File: config.mk
export PLATFORM = asap7
export DESIGN_NAME = timer_counter
export DESIGN_NICKNAME = d
export VERILOG_FILES = /design/src/rtl/timer_counter.sv
export SDC_FILE = /design/constraint.sdc
export NUM_CORES = 1
export LEC_CHECK = 0
export BUFFER_PORTS_ARGS = -buffer_cell BUFx2_ASAP7_75t_R
export CELL_PAD_IN_SITES_DETAIL_PLACEMENT = 1
export CELL_PAD_IN_SITES_GLOBAL_PLACEMENT = 1
export CORE_MARGIN = 2.5
export CORE_UTILIZATION = 43
export CORNER = WC
export DETAILED_ROUTE_END_ITERATION = 6
export PLACE_DENSITY = 0.86
export SLEW_MARGIN = 20
export SYNTH_ARGS = -nofsm -noshare
export SYNTH_HDL_FRONTEND = slang
export SYNTH_SLANG_ARGS = --single-unit
File: constraint.sdc
# times in ps, capacitances in fF
create_clock -name clk -period 500 [get_ports clk]
set_input_delay 100 -clock clk [delete_from_list [all_inputs] [get_ports clk]]
set_output_delay 100 -clock clk [all_outputs]
set_load 3 [all_outputs]
File: src/rtl/timer_counter.sv
// Memory-mapped timer/counter (TC, device 0): CTRL/PRESET/COUNT registers, four-state
// count FSM and registered interrupt request. Optional prescaler under TC_PRESCALE_EN.
module timer_counter #(
   parameter logic [31:0] RESET_PRESET = 32'h0000_0000
) (
   input  logic        clk,
   input  logic        reset_n,
   input  logic        sel,
   input  logic        we,
   input  logic [1:0]  addr,
   input  logic [3:0]  be,
   input  logic [31:0] wd,
   output logic [31:0] rd,
   output logic        irq
);

   typedef enum logic [1:0] {IDLE = 2'd0, LOAD = 2'd1, CNT = 2'd2, INT = 2'd3} state_t;

   state_t      state_r, state_s;
   logic [3:0]  ctrl_r, ctrl_s;
   logic [31:0] preset_r, preset_s;
   logic [31:0] count_r, count_s;
   logic        irq_flag_r, irq_flag_s;
   logic        irq_r;
   logic        wr_s;
   logic        tick_s;

   function automatic logic [31:0] merge_bytes(input logic [31:0] old_v,
                                               input logic [31:0] new_v,
                                               input logic [3:0]  be_v);
      logic [31:0] res;
      for (int i = 0; i < 4; i++) begin
         res[8*i +: 8] = be_v[i] ? new_v[8*i +: 8] : old_v[8*i +: 8];
      end
      return res;
   endfunction

   assign wr_s = sel & we;

`ifdef TC_PRESCALE_EN
   logic [15:0] prescale_r, prescale_s;
   logic [15:0] div_r, div_s;

   // Divider advances only while actively counting; a match produces one count tick.
   always_comb begin
      tick_s     = (div_r == prescale_r);
      prescale_s = prescale_r;
      if (wr_s && addr == 2'd3) begin
         prescale_s[15:8] = be[1] ? wd[15:8] : prescale_r[15:8];
         prescale_s[7:0]  = be[0] ? wd[7:0]  : prescale_r[7:0];
      end else begin
         prescale_s = prescale_r;
      end
      if (state_r == CNT && ctrl_r[0]) begin
         div_s = tick_s ? 16'd0 : div_r + 16'd1;
      end else begin
         div_s = 16'd0;
      end
   end

   // Prescaler registers.
   always_ff @(posedge clk or negedge reset_n) begin
      if (!reset_n) begin
         prescale_r <= 16'd0;
         div_r      <= 16'd0;
      end else begin
         prescale_r <= prescale_s;
         div_r      <= div_s;
      end
   end
`else
   assign tick_s = 1'b1;
`endif

   // Next-state and register update logic; a bus CTRL write overrides FSM side effects.
   always_comb begin
      state_s    = state_r;
      ctrl_s     = ctrl_r;
      count_s    = count_r;
      irq_flag_s = irq_flag_r;
      preset_s   = (wr_s && addr == 2'd1) ? merge_bytes(preset_r, wd, be) : preset_r;
      case (state_r)
         IDLE: begin
            if (ctrl_r[0]) state_s = LOAD;
            else           state_s = IDLE;
         end
         LOAD: begin
            count_s = preset_r;
            state_s = CNT;
         end
         CNT: begin
            if (!ctrl_r[0]) begin
               state_s = IDLE;
            end else if (tick_s) begin
               if (count_r != 32'd0) begin
                  count_s = count_r - 32'd1;
               end else begin
                  state_s    = INT;
                  irq_flag_s = 1'b1;
               end
            end else begin
               state_s = CNT;
            end
         end
         INT: begin
            // Only MODE 01 auto-reloads; every other mode is one-shot.
            if (ctrl_r[2:1] == 2'b01) irq_flag_s = 1'b0;
            else                      ctrl_s[0]  = 1'b0;
            state_s = IDLE;
         end
         default: begin
            state_s = IDLE;
         end
      endcase
      if (wr_s && addr == 2'd0) begin
         ctrl_s     = be[0] ? wd[3:0] : ctrl_r;
         irq_flag_s = 1'b0;
      end else begin
         ctrl_s = ctrl_s;
      end
   end

   // State and datapath registers; irq is registered from the next flag and mask.
   always_ff @(posedge clk or negedge reset_n) begin
      if (!reset_n) begin
         state_r    <= IDLE;
         ctrl_r     <= 4'd0;
         preset_r   <= RESET_PRESET;
         count_r    <= 32'd0;
         irq_flag_r <= 1'b0;
         irq_r      <= 1'b0;
      end else begin
         state_r    <= state_s;
         ctrl_r     <= ctrl_s;
         preset_r   <= preset_s;
         count_r    <= count_s;
         irq_flag_r <= irq_flag_s;
         irq_r      <= irq_flag_s & ctrl_s[3];
      end
   end

   // Combinational read mux, zero when not selected.
   always_comb begin
      rd = 32'd0;
      if (sel) begin
         case (addr)
            2'd0:    rd = {28'd0, ctrl_r};
            2'd1:    rd = preset_r;
            2'd2:    rd = count_r;
`ifdef TC_PRESCALE_EN
            2'd3:    rd = {16'd0, prescale_r};
`endif
            default: rd = 32'd0;
         endcase
      end else begin
         rd = 32'd0;
      end
   end

   assign irq = irq_r;

endmodule

==> qor.yml, run 1 <==
outcome:
  outcome: "complete, no violations"
worst_setup_path:
  timing.rr.start: "count_r[0]"
  arrival_ps: 388
  r2r_end: "count_r[31]"
  path_class: "reg -> out"
  max_stage_delay_ps: 100
  r2r_cells: 7
  slowest_stage: "DFFASRHQNx1"
  startpoint_type: "flip-flop"
  worst-path-max-fanout: 4
  crit_required_ps: 400
  cp_cell_sequence: "BUFx3 -> AND2x2 -> AO21x1 -> OAI22x1 -> AND2x2 -> BUFx3"
  r2r_slack_ps: 16
  end_kind: "output port"
synth:
  ys_ff_latch: 72
  synth_cells: 535
  post-synth-top-area-cell: "DFFASRHQNx1"
  ys_async_sr_fraction: 1.00
  synth.avg_cell_area_sq_um: 0.138
  yosysWarnings: 1
  synth.cell_area_sq_um: 73.6
  ys_top_cells_by_count: "DFFASRHQNx1, AND2x2, NAND2x1"
  synth_ff_type: "DFFASRHQNx1"
  synth_area_leaders: "DFFASRHQNx1, AND2x2, OAI22x1, NAND2x1, AND3x1"
  yosysMostFrequentCell: "DFFASRHQNx1"
  netlist-cell-type-count: 40
  synth_top_area_share: 0.371
  seq_area_frac_synth: 0.371
place:
  dp_hpwl_um: 1520
  place_area_sq_um: 84.5
  portBuffers: 74
  gp_congestion: 0.551
clock_tree:
  numCtsBuffers: 9
  numClockSinks: 72
  clk_latency_ps: 93
  cts_tree: "done"
  path_clk_slew_ps: 34
  cts-htree-levels: 3
  cts_root_buf: "BUFx4"
  cts_max_path_buffers: 2
final_layout:
  layout.nets: 733
  stdcell_area_sq_um: 86.4
  fill_cells: 1166
  antenna_cells: 0
  final_core_util: 0.523
  area_growth_pct: 17.4
  final_layout_size_suffix_gt1_frac: 0.370
floorplan:
  die_h_um: 18.1
  die_x_um: 18.1
  row_count: 47
  initial_core_util: 0.446
  ios: 75
  die-area_sq_um: 327
  core-area_sq_um: 165
sta:
  worstMarginPinSlew_ps: 182
  fin_skew_ps: 6.48
  min_period_ps: 488
  fmax_ghz: 2.05
  setup_viol: 0
  relSlewSlack: 0.430
  min_period_over_period: 0.976
  hold_viol_final: 0
  fin_tns_setup_ps: 0
  drv_slew: 0
  whs_ps: 27.6
min_path:
  hold_class: "in -> async"
power:
  ir_drop_mv: 2.01
  power-per-cell-area_mw_per_mm2: 7790
  p_leak_uw: 0.867
  finalPower_uw: 674
routing:
  vias: 6008
  avgViaCountPerCell: 7.62
  drc: 0
  wl_per_cell_um: 2.56
  drt_iter0_markers: 204
  drt_pre_antenna_iters: 4
  ant_nets: 0
  drt_wl_total_um: 2010
job:
  maxCapViolCount: 0
global_routing:
  grt_pass1_vias: 5767
  grt_max_degree: 37
  grt_pass1_wl_um: 3080
  overflow: 0
  grt_usage: 0.0739
[worst max path at each step]
| stage | from | end | slack [ps] | cells after the start |
|---|---|---|---|---|
| 2_1_floorplan | addr[0] | rd[25] | 5 | 7 |
| 3_3_place_gp | count_r[9] | count_r[17] | 36 | 5 |
| 3_5_place_dp | addr[1] | rd[16] | 29 | 7 |
| 4_1_cts | count_r[0] | rd[0] | 2 | 6 |
| 5_1_grt | count_r[0] | rd[0] | -0.4 | 6 |
| 6_report | count_r[0] | rd[0] | 12 | 6 |
[critical path, delay by kind of cell, from the launching register on]
family,cells,cell delay (ps)
compound gates,2,55
flops,1,100
simple gates,2,68
buf+inv,2,71
[state kept, by name, indices dropped and copies added (netlist names)]
register    count
preset_r       32
state_r         2
irq_flag_r      1
irq             1
count_r        32
ctrl_r          4
[final cells by class]
class                      count  area (sq um)  area share
clock buffer                  14          1.59      0.0184
inverter                      41          1.81      0.0209
timing repair buffer         125          9.58       0.111
tie                           72          3.15      0.0364
tap                           94          2.74      0.0317
multi-input combinational    370          40.3       0.466
sequential                    72          27.3       0.316
[repair_timing]
item                       in CTS  in global routing
setup buffers                   1                  3
setup endpoints to repair       1                  5
hold buffers                    0                  0
gates resized for setup         1                  3
pin swaps                       0                  0
[per-layer routing]
layer | routed length (um) | vias up | track usage
M5 | 74 | 0 | 0.0222
M4 | 223 | 65 | 0.0227
M3 | 1050 | 424 | 0.162
M2 | 662 | 3346 | 0.150
M6 | 0 | 0 | 0
M7 | 0 | - | 0
M1 | - | 2173 | -
[where the power goes]
| group | leakage [uW] | total, uW | internal [uW] | switching (uW) |
|---|---|---|---|---|
| clock network | 0.0266 | 87.2 | 44.0 | 43.1 |
| registers | 0.178 | 229 | 190 | 38.4 |
| logic | 0.662 | 358 | 168 | 189 |
[layout by cell type (no fill, tap or decap), types with 5 or more instances in the layout]
cell         count
AND4x1          16
BUFx4            9
AOI211x1         8
AOI22x1          7
BUFx2          115
AND3x1          42
AO32x1           5
OAI22x1         30
NOR2x1          21
INVx1           40
AND2x2          52
BUFx3            6
AO22x1           7
AO221x2         10
OA211x2          7
AND5x1           6
OA222x2         10
OR3x1           10
AOI21x1          5
NAND2x1         44
AO21x1          38
TIEHIx1         72
OA21x2          25
DFFASRHQNx1     72
[cell families after synthesis]
family,Yosys count,synth area share
xor+xnor,1,0.00218
flops,72,0.371
compound gates,163,0.283
simple gates,206,0.261
other cells,1,0.000594
buf+inv,92,0.0824
[stage by stage]
step	std cells	worst slack, ps
2_1_floorplan	606	4.97
3_3_place_gp	770	36.1
3_5_place_dp	770	29.2
4_1_cts	785	2.35
5_1_grt	788	-0.400
6_report	788	12.1
Note: power is estimated with default switching activity, not from simulation.
==> run 2: changes to the inputs <==
--- a/config.mk
+++ b/config.mk
@@ -9,10 +9,10 @@
 export CELL_PAD_IN_SITES_DETAIL_PLACEMENT = 1
 export CELL_PAD_IN_SITES_GLOBAL_PLACEMENT = 1
 export CORE_MARGIN = 2.5
-export CORE_UTILIZATION = 43
+export CORE_UTILIZATION = 30
 export CORNER = WC
 export DETAILED_ROUTE_END_ITERATION = 6
-export PLACE_DENSITY = 0.86
+export PLACE_DENSITY = 0.67
 export SLEW_MARGIN = 20
 export SYNTH_ARGS = -nofsm -noshare
 export SYNTH_HDL_FRONTEND = slang
==> run 2 against run 1 <==
Effect of this change:
- count of clock-buffer cells in the layout fell by 1
- combinational power down 1%
- clock power increased by 13%
- wire length increased by 3.5%
- final area rose by 0.54%
- cell count grew 2.4%
- core utilization is 16 points lower
- first-iteration DRC count down 20%
- fmax up 1.1%
- setup slack better by 5.3 ps
- critical path type is now in -> out
- critical endpoint is now rd[11]
- largest cell class unchanged
==> qor.yml, run 2 (synthesis results as in run 1) <==
clock_tree:
  postCtsHoldBufs: 0
  cts-htree-levels: 3
  cts_max_path_buffers: 2
  path_clk_slew_ps: 35
  numClockSinks: 72
  numCtsBuffers: 9
  clk_latency_ps: 95
  cts_root_buf: "BUFx4"
  cts_tree: "done"
place:
  portBuffers: 74
  gp_congestion: 0.564
  dp_hpwl_um: 1570
floorplan:
  die_x_um: 20.7
  core-area_sq_um: 240
  die_h_um: 20.7
  die-area_sq_um: 427
  initial_core_util: 0.307
  row_count: 57
  ios: 75
outcome:
  outcome: "complete, no violations"
worst_setup_path:
  worst-path-max-fanout: 21
  end_kind: "output port"
  r2r_slack_ps: 28
  startpoint_type: "input pin"
  path_class: "in -> out"
  crit_required_ps: 400
  arrival_ps: 383
final_layout:
  reg_top3: "count_r: 32 flops, preset_r: 32 flops, ctrl_r: 4 flops"
  final_layout_size_suffix_gt1_frac: 0.368
  fill_cells: 1452
  layout_commonest_cell: "BUFx2"
  final_core_util: 0.362
  final_cell_mix: "BUFx2, DFFASRHQNx1, TIEHIx1"
  area_growth_pct: 18.0
  antenna_cells: 0
  layout.nets: 730
routing:
  drt_iter0_markers: 164
  avgViaCountPerCell: 7.30
  drc: 0
  drt_pre_antenna_iters: 4
  drt_wl_total_um: 2080
  ant_nets: 0
  vias: 5893
  wl_per_cell_um: 2.58
global_routing:
  grt_usage: 0.0576
  grt_pass1_vias: 5712
  overflow: 0
  grt_max_degree: 43
  grt_pass1_wl_um: 3180
sta:
  setup_viol: 0
  worstMarginPinSlew_ps: 179
  fin_skew_ps: 7.02
  whs_ps: 19.4
  min_period_ps: 483
  fmax_ghz: 2.07
  drv_slew: 0
  hold_viol_final: 0
  fin_tns_setup_ps: 0
  min_period_over_period: 0.965
  rsz0062_at_grt: "no"
  relSlewSlack: 0.442
power:
  finalPower_uw: 680
  p_leak_uw: 0.863
  power-per-cell-area_mw_per_mm2: 7830
  ir_drop_mv: 2.19
job:
  maxCapViolCount: 0
min_path:
  hold_class: "in -> async"
==> run 2: cell count changes in the layout (fill, tap and decap cells not counted), sizes merged <==
cell  before  now
INV       41   44
BUF      139  135
==> run 2: path summary, 6_finish.rpt <==
path	startpoint	to	depth (start not counted)
min	reset_n	preset_r[5]	1
min reg2reg	ctrl_r[3]	irq	1
max reg2reg	count_r[0]	count_r[10]	5
min in group clk	wd[24]	preset_r[24]	2
max	addr[0]	rd[11]	7
max in group asynchronous	reset_n	preset_r[17]	2
==> run 2: worst max-delay path, stage by stage <==
cell and delay (ps):
BUFx2 32, INVx1 34, NAND2x1 36, BUFx6f 50, OAI22x1 34, AND2x2 37, BUFx2 36
==> run 2: routing by layer <==
layer  vias to the layer above  GRT usage  wire length (um)
M5                           6     0.0189                87
M1                        2169          -                 -
M2                        3338      0.115               744
M7                           -          0                 0
M3                         296      0.128              1110
M6                           0          0                 0
M4                          84     0.0156               139
==> run 2: stage by stage <==
step / cell area [sq um] / instances / setup slack [ps]
finish: 86.9 / 807 / 17.4
detailed placement: 85.1 / 791 / 10.1
global placement: 85.1 / 791 / 26.4
global route: 86.9 / 807 / 7.17
CTS: 87.0 / 808 / 8.06
floorplan: 76.8 / 606 / 4.97
==> run 2: report_power, final <==
part	switching (uW)	leakage [uW]	total [uW]	internal (uW)
combinational	187	0.653	354	166
clock	51.2	0.0318	98.8	47.6
sequential	37.9	0.178	228	190
==> run 2: timing repair <==
item	in CTS	in global routing
setup endpoints to repair	1	6
setup buffers	1	0
gates resized for setup	1	1
==> run 2: layout make-up <==
cell class | count | area [sq um] | area share
multi-input cells | 370 | 40.2 | 0.463
flip-flops and latches | 72 | 27.3 | 0.314
repair buffers | 122 | 9.27 | 0.107
well taps | 114 | 3.32 | 0.0382
tie cells | 72 | 3.15 | 0.0362
inverters | 41 | 1.81 | 0.0208
clock buffers | 13 | 1.57 | 0.0181
clock inverters | 3 | 0.262 | 0.00302
